--- config.mk ---
export PLATFORM = asap7
export DESIGN_NAME = fd_rate_arbiter
export DESIGN_NICKNAME = d
export VERILOG_FILES = /design/src/rtl/fd_rate_arbiter.sv
export SDC_FILE = /design/constraint.sdc
export NUM_CORES = 1
export LEC_CHECK = 0
export BUFFER_PORTS_ARGS = -buffer_cell BUFx4_ASAP7_75t_R
export CORE_ASPECT_RATIO = 2
export CORE_UTILIZATION = 58
export CORNER = TC
export DETAILED_ROUTE_END_ITERATION = 7
export HOLD_SLACK_MARGIN = 10.0
export MAX_ROUTING_LAYER = M5
export PLACE_DENSITY = 0.82
export SYNTH_ARGS = -nofsm -noshare
export SYNTH_HDL_FRONTEND = slang
export SYNTH_SLANG_ARGS = --single-unit
--- constraint.sdc ---
# times in ps, capacitances in fF
create_clock -name clk -period 410 [get_ports clk]
set_clock_uncertainty 15 [all_clocks]
set_input_delay 61.5 -clock clk [delete_from_list [all_inputs] [get_ports clk]]
set_output_delay 61.5 -clock clk [all_outputs]
set_load 1 [all_outputs]
--- src/rtl/fd_rate_arbiter.sv ---
// Round-robin arbiter and sequencer for the shared frequency divider.
// Grants one requester at a time and restarts the divider at its rate.
//
// Ports:
//   clk, reset    system clock, synchronous active-high reset
//   req           per-requester level request
//   req_sel       2-bit rate select per requester, [2i+1:2i]
//   hold_periods  divided-clock rising edges per grant, 0 = unlimited
//   clk_after     divided clock returned by the divider
//   fd_reset      divider reset_fd
//   fd_sel        divider sel, ratio 2^(10+fd_sel)
//   gnt           one-hot grant
//   busy          a grant is active
//   tick          one pulse per counted clk_after rising edge
//   done          one pulse when the hold count completes
module fd_rate_arbiter #(
   parameter int NREQ   = 4,
   parameter int HOLD_W = 8
) (
   input  logic                clk,
   input  logic                reset,
   input  logic [NREQ-1:0]     req,
   input  logic [2*NREQ-1:0]   req_sel,
   input  logic [HOLD_W-1:0]   hold_periods,
   input  logic                clk_after,
   output logic                fd_reset,
   output logic [1:0]          fd_sel,
   output logic [NREQ-1:0]     gnt,
   output logic                busy,
   output logic                tick,
   output logic                done
);

   localparam int IW = $clog2(NREQ);
   localparam logic [IW:0] NREQ_W = NREQ[IW:0];

   typedef enum logic [1:0] {
      IDLE,
      START,
      RUN
   } state_t;

   state_t              state_q, state_d;
   logic [IW-1:0]       ptr_q, ptr_d;
   logic [IW-1:0]       idx_q, idx_d;
   logic [HOLD_W-1:0]   hold_q, hold_d;
   logic [HOLD_W-1:0]   cnt_q, cnt_d;
   logic                prev_q, prev_d;

   logic                fd_reset_d;
   logic [1:0]          fd_sel_d;
   logic [NREQ-1:0]     gnt_d;
   logic                busy_d;
   logic                tick_d;
   logic                done_d;

   logic [NREQ-1:0]     rot;
   logic [IW-1:0]       off;
   logic [IW:0]         sum;
   logic [IW:0]         inc;
   logic [IW-1:0]       pick;
   logic [IW-1:0]       pick_inc;
   logic [1:0]          pick_sel;
   logic [NREQ-1:0]     pick_oh;
   logic                rise;
   logic [HOLD_W-1:0]   cnt_inc;

   // Requests rotated so bit 0 is the pointer position; the lowest
   // set bit of the rotated vector is the round-robin winner.
   always_comb begin
      rot = NREQ'({req, req} >> ptr_q);
      off = '0;
      for (int k = NREQ - 1; k >= 0; k--) begin
         if (rot[k]) begin
            off = IW'(k);
         end
      end
      sum = {1'b0, ptr_q} + {1'b0, off};
      if (sum >= NREQ_W) begin
         sum = sum - NREQ_W;
      end
      pick = sum[IW-1:0];
      inc = {1'b0, pick} + 1'b1;
      if (inc == NREQ_W) begin
         inc = '0;
      end
      pick_inc = inc[IW-1:0];
      pick_sel = 2'(req_sel >> {pick, 1'b0});
      pick_oh = '0;
      pick_oh[pick] = 1'b1;
   end

   assign rise    = clk_after & ~prev_q;
   assign cnt_inc = cnt_q + 1'b1;

   // Registered outputs are computed for the state being entered, so
   // they change on the same edge as the state.
   always_comb begin
      state_d    = state_q;
      ptr_d      = ptr_q;
      idx_d      = idx_q;
      hold_d     = hold_q;
      cnt_d      = cnt_q;
      prev_d     = prev_q;
      fd_reset_d = fd_reset;
      fd_sel_d   = fd_sel;
      gnt_d      = gnt;
      busy_d     = busy;
      tick_d     = 1'b0;
      done_d     = 1'b0;
      unique case (state_q)
         IDLE: begin
            fd_reset_d = 1'b1;
            gnt_d      = '0;
            busy_d     = 1'b0;
            if (|req) begin
               idx_d    = pick;
               hold_d   = hold_periods;
               ptr_d    = pick_inc;
               fd_sel_d = pick_sel;
               gnt_d    = pick_oh;
               busy_d   = 1'b1;
               state_d  = START;
            end
         end
         START: begin
            cnt_d      = '0;
            prev_d     = 1'b0;
            fd_reset_d = 1'b0;
            state_d    = RUN;
         end
         RUN: begin
            prev_d = clk_after;
            if (!req[idx_q]) begin
               // Abort wins over a coincident edge or completion.
               fd_reset_d = 1'b1;
               gnt_d      = '0;
               busy_d     = 1'b0;
               state_d    = IDLE;
            end else if (rise) begin
               tick_d = 1'b1;
               cnt_d  = cnt_inc;
               if (hold_q != '0 && cnt_inc == hold_q) begin
                  done_d     = 1'b1;
                  fd_reset_d = 1'b1;
                  gnt_d      = '0;
                  busy_d     = 1'b0;
                  state_d    = IDLE;
               end
            end
         end
         default: begin
            state_d = IDLE;
         end
      endcase
   end

   always_ff @(posedge clk) begin
      if (reset) begin
         state_q  <= IDLE;
         ptr_q    <= '0;
         idx_q    <= '0;
         hold_q   <= '0;
         cnt_q    <= '0;
         prev_q   <= 1'b0;
         fd_reset <= 1'b1;
         fd_sel   <= 2'd0;
         gnt      <= '0;
         busy     <= 1'b0;
         tick     <= 1'b0;
         done     <= 1'b0;
      end else begin
         state_q  <= state_d;
         ptr_q    <= ptr_d;
         idx_q    <= idx_d;
         hold_q   <= hold_d;
         cnt_q    <= cnt_d;
         prev_q   <= prev_d;
         fd_reset <= fd_reset_d;
         fd_sel   <= fd_sel_d;
         gnt      <= gnt_d;
         busy     <= busy_d;
         tick     <= tick_d;
         done     <= done_d;
      end
   end

endmodule

* Word level (Yosys, flattened, before mapping)
Cells that the tools add are included.
Widths: inputs -> output; s select.
** Word-level totals
- Output and inout bits :: 10
- Register bits after elaboration :: 33
** Cells by class
- $add $sub $neg :: 4
- Reductions and logical operators :: 15
- Magnitude comparators :: 4
- Bitwise gates (word level) :: 5
- Equal/unequal tests :: 9
- Mux-type cells :: 35
- Shift-type cells :: 2
** Operators with widths (count)
- $mux 2 :: 10
- $mux 4 :: 4
- $mux 8 :: 2
- $pmux 8 s2 :: 1
- $reduce_and 3->1 :: 4
- $mux 1 :: 11
- $add 8x1->8 const B :: 1
- $eq 8x8->1 :: 1
- $pmux 4 s2 :: 1
- $reduce_bool 8->1 :: 1
- $reduce_or 4->1 :: 2
- $shr 8x2->4 :: 1
- $shr 8x3->2 :: 1
- $lt 2x3->1 const B :: 2
- $ne 2x2->1 const B :: 3
- $ne 3x3->1 const B :: 2
- $pmux 2 s3 :: 1
- $not 1->1 :: 4
- $pmux 1 s2 :: 2
- $reduce_bool 2->1 :: 2
- $add 2x1->3 const B :: 1
- $add 2x2->3 :: 1
- $eq 3x3->1 const B :: 1
- $ge 3x3->1 const B :: 1
- other kinds (13) :: 14

* Longest topological paths before layout
Gate-level depths: netlist of run 1.
- Word-level depth :: 14
- Gate-level depth with buffers :: 9

* Worst setup path before layout of run 1
Ideal clock, no wire load.
- Kind :: register -> register
- Start :: register cnt_q[2]
- End :: register gnt[0]
- Data required time :: 387.4 ps
- Stages on the path, launching flop included :: 9
- Arrival :: 305.8 ps
- Path buffers :: 2
- Clock period less this slack :: 328.3 ps
- Setup slack :: 81.7 ps
- Cells stage by stage :: DFFHQNx1 OR5x1 BUFx6f OR3x1 AOI211x1 AND5x1 OA22x2 BUFx6f OAI22x1
** On the way
- Longest elaborated chain between the ends :: 5
** Ends and longest elaborated chain
- start, declared :: RTL line 47 : logic [HOLD_W-1:0] cnt_q, cnt_d;
- start signal, assigned :: RTL line 177 : cnt_q <= cnt_d;
- $add 8x1->8 :: RTL line 94 : assign cnt_inc = cnt_q + 1'b1;
- $eq 8x8->1 :: RTL line 143 : if (hold_q != '0 && cnt_inc == hold_q) begin
- $logic_and 1x1->1 :: RTL line 143
- $ne 3x3->1 (no source line)
- $reduce_and 3->1 (no source line)
- end signal, assigned :: RTL line 181 : gnt <= gnt_d;
- end, declared :: RTL line 28 : output logic [NREQ-1:0] gnt,
Every way passes these cells.
A chain may end at the register's enable or synchronous reset.

* Worst setup path after layout of run 1
- Start :: register cnt_q[2]
- End :: register gnt[2]
The elaborated chain is that of the path after synthesis.

==> results of run 1 <==
[path summary, 6_finish.rpt]
check	cells past startpoint	slack, ps	from	end
max reg2reg	6	51	cnt_q[2]	gnt[2]
max	6	51	cnt_q[2]	gnt[2]
min	2	21	reset	prev_q
min reg2reg	1	36	gnt[1]	gnt[1]
[critical path, stage by stage (launching register included)]
cell	delay [ps]
DFFHQNx1	77
OR5x1	90
XNOR2x2	41
AND3x1	23
AND5x1	49
OA22x2	39
OAI22x1	16
[kinds of logic after synthesis]
group,synth area share [%]
simple gates,27.4
compound gates,28.5
buf+inv,8.25
flops,30.8
xor+xnor,5.13
[per-stage QoR]
stage	cell area (sq um)	util (%)	total power [mW]	worst slack [ps]	std cells
after floorplan	31.3	-	0.200	81.7	254
after global placement	35.7	67.9	0.216	57.6	350
after detailed placement	35.7	67.9	0.218	52.0	350
after CTS	36.5	69.4	0.278	53.3	358
after global routing	36.5	69.4	0.286	42.4	358
final	36.5	69.4	0.277	50.8	358
[final cells by class]
| class | instances | area, sq um |
|---|---|---|
| flip-flops and latches | 33 | 9.62 |
| repair buffers | 35 | 3.53 |
| well taps | 76 | 2.22 |
| inverters | 29 | 1.27 |
| multi-input cells | 177 | 19.1 |
| fillers | 278 | 16.1 |
| clock buffers | 8 | 0.802 |
[power groups by stage]
stage	combinational, mW	sequential (mW)	clock [mW]
4_1_cts	0.0910	0.123	0.0641
3_3_place_gp	0.0896	0.127	0
2_1_floorplan	0.0759	0.124	0
5_1_grt	0.0955	0.124	0.0665
3_5_place_dp	0.0907	0.127	0
6_report	0.0907	0.123	0.0637
[cells in the final DEF (no fill, tap or decap), types with 3 or more instances in the layout]
master    Yosys  routed
AND2x2        4       4
BUFx2        12       5
XOR2x2        5       5
OAI21x1       9       9
AOI211x1      4       4
AO22x1        3       3
BUFx3         0       3
XNOR2x2       5       5
OR4x1         3       3
OA211x2      18      18
AOI21x1       4       4
OA21x2       14      14
AND4x1        7       7
OR2x2         9       9
DFFHQNx1     33      33
OR3x1        15      15
AO21x1       14      14
NAND2x1      25      25
NOR2x1       14      14
AND3x1        7       7
BUFx4         0      32
AND5x1        3       3
INVx1        29      29
[flip-flops by register name, indices dropped and copies added (netlist names)]
signal / count
fd_sel: 2
busy: 1
state_q: 2
idx_q: 2
ptr_q: 2
gnt: 4
tick: 1
done: 1
cnt_q: 8
hold_q: 8
prev_q: 1
fd_reset: 1
[metal layers]
| metal | track usage (%) | wire length [um] | vias to the layer above |
|---|---|---|---|
| M7 | - | 0 | - |
| M4 | 1.86 | 37 | 17 |
| M3 | 16.4 | 279 | 116 |
| M6 | - | 0 | 0 |
| M5 | 2.17 | 17 | 0 |
| M1 | - | - | 944 |
| M2 | 17.3 | 208 | 1218 |
==> flow_summary.json, run 1 <==
{
  "yosysMostFrequentCell": "DFFHQNx1",
  "power_frac_comb_pct": 32.7,
  "ys.flop_type": "DFFHQNx1",
  "ir_worst_vdd_mv": 4.19,
  "p_seq_share_pct": 44.3,
  "fp.dieW_um": 7.19,
  "routed_wl_um": 542,
  "synth.top_cells.by_area": "DFFHQNx1 31%, NAND2x1 7.0%, OA211x2 6.7%",
  "power.density_nw_per_um2": 7590,
  "port_buffers": 32,
  "diodes": 0,
  "drtPass1Iterations": 3,
  "p_sw_mw": 0.0876,
  "route.detailed.drc": 0,
  "clk_pin_slew_ps": 33,
  "vias": 2295,
  "routedWlPerCell_um": 1.51,
  "hold_viol": 0,
  "synth.distinct_cells": 33,
  "die-area_sq_um": 89.1,
  "clockPowerShare_pct": 23.0,
  "clock_latency_ps": 52,
  "setup_viol": 0,
  "cts_made_buffers": 5,
  "min_period_ps": 359,
  "ctsHoldBuffers": 0,
  "p_sw_share_pct": 31.6,
  "tightest_slew_ps": 111,
  "gp_congestion": 0.520,
  "synthesis.instances": 254,
  "cts_sinks": 33,
  "holdWs_ps": 20.6,
  "max-clock-path-buffers": 2,
  "grt_use_total_pct": 10.1,
  "cts_tree": "built",
  "path_max_fanout": 12,
  "grt_remaining_overflow": 0,
  "ys_ff_latch": 33,
  "fin_setup_tns_ps": 0,
  "die_y_um": 12.4,
  "cts_setup_buffers": 0,
  "yosys-top-cells-count": "33 x DFFHQNx1, 29 x INVx1, 25 x NAND2x1, 18 x OA211x2, 15 x OR3x1",
  "ios": 33,
  "synth_nets": 277,
  "worstHoldPathType": "input port to flip-flop",
  "root_buffer": "BUFx2",
  "drive_above_1_share_pct": 36.2,
  "grt_max_degree": 23,
  "design.core.area_sq_um": 52.6,
  "yosysWarnings": 1,
  "hpwlAfterDp_um": 424,
  "final_antenna_net_count": 0,
  "seq_area_frac_synth_pct": 30.8,
  "yosys.area.top_type": "DFFHQNx1",
  "status": "complete, no violations",
  "via_per_inst": 6.41,
  "async_flop_share_pct": 0,
  "avgSynthCellArea_sq_um": 0.123,
  "worst_slew_margin_rel_pct": 65.2,
  "required_ps": 442,
  "endpoint_kind": "flip-flop",
  "grt_pass1_vias": 2221,
  "drv_slew": 0,
  "grt_pass1_wl_um": 917,
  "synth_top_area_share_pct": 30.8,
  "cts_resized": 0,
  "max_freq_mhz": 2780,
  "crit_type": "flip-flop to flip-flop",
  "htreeDepth": 2,
  "cap_viol_max_count": 0,
  "syn2layout_area_growth_pct": 16.7,
  "num_rows": 38,
  "start_util_pct": 59.4,
  "syn_area_sq_um": 31.3,
  "period_share_pct": 87.6,
  "drt_iter0_markers": 94,
  "grt_setup_unrepaired": "false",
  "cellInternalPower_mw": 0.190,
  "critPathLaunchType": "flip-flop",
  "nets": 304,
  "worstPathArrival_ps": 391,
  "power.leakage_nw": 30.5
}
(Power assumes the default switching activity.)
==> run 2: changes to the inputs <==
--- a/config.mk
+++ b/config.mk
@@ -12,7 +12,7 @@
 export DETAILED_ROUTE_END_ITERATION = 7
 export HOLD_SLACK_MARGIN = 10.0
 export MAX_ROUTING_LAYER = M5
-export PLACE_DENSITY = 0.82
+export PLACE_DENSITY = 0.87
 export SYNTH_ARGS = -nofsm -noshare
 export SYNTH_HDL_FRONTEND = slang
 export SYNTH_SLANG_ARGS = --single-unit
==> constraint.sdc (replaced) <==
# times in ps, capacitances in fF
create_clock -name clk -period 410 [get_ports clk]
set_clock_uncertainty 15 [all_clocks]
set_input_delay 82 -clock clk [delete_from_list [all_inputs] [get_ports clk]]
set_output_delay 82 -clock clk [all_outputs]
set_load 1 [all_outputs]
==> run 2 against run 1 <==
Against the previous run: final cell count up 0.56%; sequential share of layout area shrank 0.41 points; die area unchanged; setup slack improved by 5.5 ps; clock power up 43%; largest cell class unchanged; first-iteration DRC count fell by 27%; routed wire length increased by 1.1%; non-clock buffer count up 2; combinational power rose by 0.7%; design area increased by 1.6%; flip-flop and latch count is the same; highest routed layer unchanged; via count down 0.31%.
==> flow_summary.json, run 2 (synthesis results as in run 1) <==
{
  "total_power_mw": 0.305,
  "ir_worst_vdd_mv": 3.97,
  "path_max_fanout": 12,
  "power.density_nw_per_um2": 8220,
  "fp.dieW_um": 7.19,
  "hold_depth": 1,
  "nets": 306,
  "clock_latency_ps": 52,
  "endpoint_kind": "flip-flop",
  "die-area_sq_um": 89.1,
  "dp_slack_ps": 57.6,
  "top_layer": "M5",
  "reg2reg_from": "cnt_q[4]",
  "grt_pass1_wl_um": 933,
  "worstPathArrival_ps": 389,
  "max-clock-path-buffers": 2,
  "cap_viol_max_count": 0,
  "clk_pin_slew_ps": 33,
  "m3_length_um": 290,
  "holdWs_ps": 35.3,
  "tightest_slew_ps": 112,
  "worst_slew_margin_rel_pct": 64.9,
  "fin_util_pct": 70.5,
  "r2r_cells": 6,
  "vias": 2288,
  "max_freq_mhz": 2830,
  "hold_end": "gnt[3]",
  "diodes": 0,
  "cts_tree": "built",
  "crit_type": "flip-flop to flip-flop",
  "required_ps": 445,
  "design.core.area_sq_um": 52.6,
  "cpPeakStageDelay_ps": 92,
  "status": "complete, no violations",
  "setup_viol": 0,
  "fin_setup_tns_ps": 0,
  "crit_slowest_cell": "OR5x1",
  "die_y_um": 12.4,
  "via_per_inst": 6.36,
  "hpwlAfterDp_um": 424,
  "worstHoldPathType": "flip-flop to flip-flop",
  "grt_pass1_vias": 2218,
  "period_share_pct": 86.3,
  "reg_top3": "cnt_q (8), hold_q (8), gnt (4)",
  "root_buffer": "BUFx2",
  "cts_sinks": 33,
  "drive_above_1_share_pct": 36.6,
  "final_antenna_net_count": 0,
  "ios": 33,
  "grt_max_degree": 23,
  "layout_common_cells": "33 x DFFHQNx1, 32 x BUFx4, 29 x INVx1, 25 x NAND2x1, 18 x OA211x2",
  "ctsHoldBuffers": 0,
  "wl_m2_um": 211,
  "mostFrequentLayoutCell": "DFFHQNx1",
  "drv_slew": 0,
  "grt_remaining_overflow": 0,
  "drt_iter0_markers": 69,
  "port_buffers": 32,
  "cts_resized": 0,
  "min_period_ps": 354,
  "reg2reg_slack_ps": 56,
  "m4_wirelength_um": 35,
  "grt_setup_unrepaired": "false",
  "gp_congestion": 0.536,
  "htreeDepth": 2,
  "grt_use_total_pct": 10.3,
  "cts_setup_buffers": 0,
  "hold_viol": 0,
  "cts_made_buffers": 5,
  "drtPass1Iterations": 4,
  "route.detailed.drc": 0,
  "routedWlPerCell_um": 1.52,
  "min_from": "gnt[3]",
  "syn2layout_area_growth_pct": 18.6,
  "routed_wl_um": 548,
  "cp_cell_sequence": "OR5x1, XNOR2x2, AND3x1, AND5x1, OA22x2, OAI22x1",
  "num_rows": 38,
  "layout_setup_ws_ps": 56.3,
  "power.leakage_nw": 31.7,
  "r2r-end": "gnt[0]",
  "start_util_pct": 59.4,
  "critPathLaunchType": "flip-flop"
}
-- run 2: area by class of cell --
cell class	instances	area, sq um
Sequential cell	33	9.62
Multi-Input combinational cell	177	19.1
Timing Repair Buffer	37	3.70
Inverter	29	1.27
Tap cell	76	2.22
Clock buffer	8	1.21
Fill cell	265	15.5
-- run 2: power breakdown --
group | switching, mW | internal (mW) | leakage [nW]
registers | 0.0118 | 0.111 | 7.38
logic | 0.0438 | 0.0475 | 22.6
clock network | 0.0344 | 0.0568 | 1.67
total | 0.0899 | 0.215 | 31.7
-- run 2: worst max path at each step --
stage             start        to  slack [ps]  cells past startpoint
2_1_floorplan    req[2]  cnt_q[4]          72                      8
3_3_place_gp     req[2]  cnt_q[0]          61                      8
3_5_place_dp     req[2]  cnt_q[0]          58                      8
4_1_cts        cnt_q[4]    gnt[0]          58                      6
6_report       cnt_q[4]    gnt[0]          56                      6
5_1_grt        cnt_q[0]    gnt[0]          48                      6
-- run 2: routing by layer --
layer,vias to the layer above,track usage (%)
M6,0,-
M3,96,17.2
M2,1231,16.8
M5,0,1.71
M7,-,-
M4,13,2.29
M1,948,-
-- run 2: metrics by stage --
stage | instance area, sq um | cells
5_1_grt | 37.1 | 360
4_1_cts | 37.1 | 360
6_report | 37.1 | 360
3_5_place_dp | 35.9 | 352
2_1_floorplan | 31.3 | 254
3_3_place_gp | 35.9 | 352
-- run 2: worst max-delay path, delay by kind of cell, from the launching register on --
family | cells | cell delay (ps)
AO/OA/AOI/OAI | 2 | 54
AND/OR/NAND/NOR | 3 | 164
XOR/XNOR | 1 | 42
flip-flops | 1 | 74
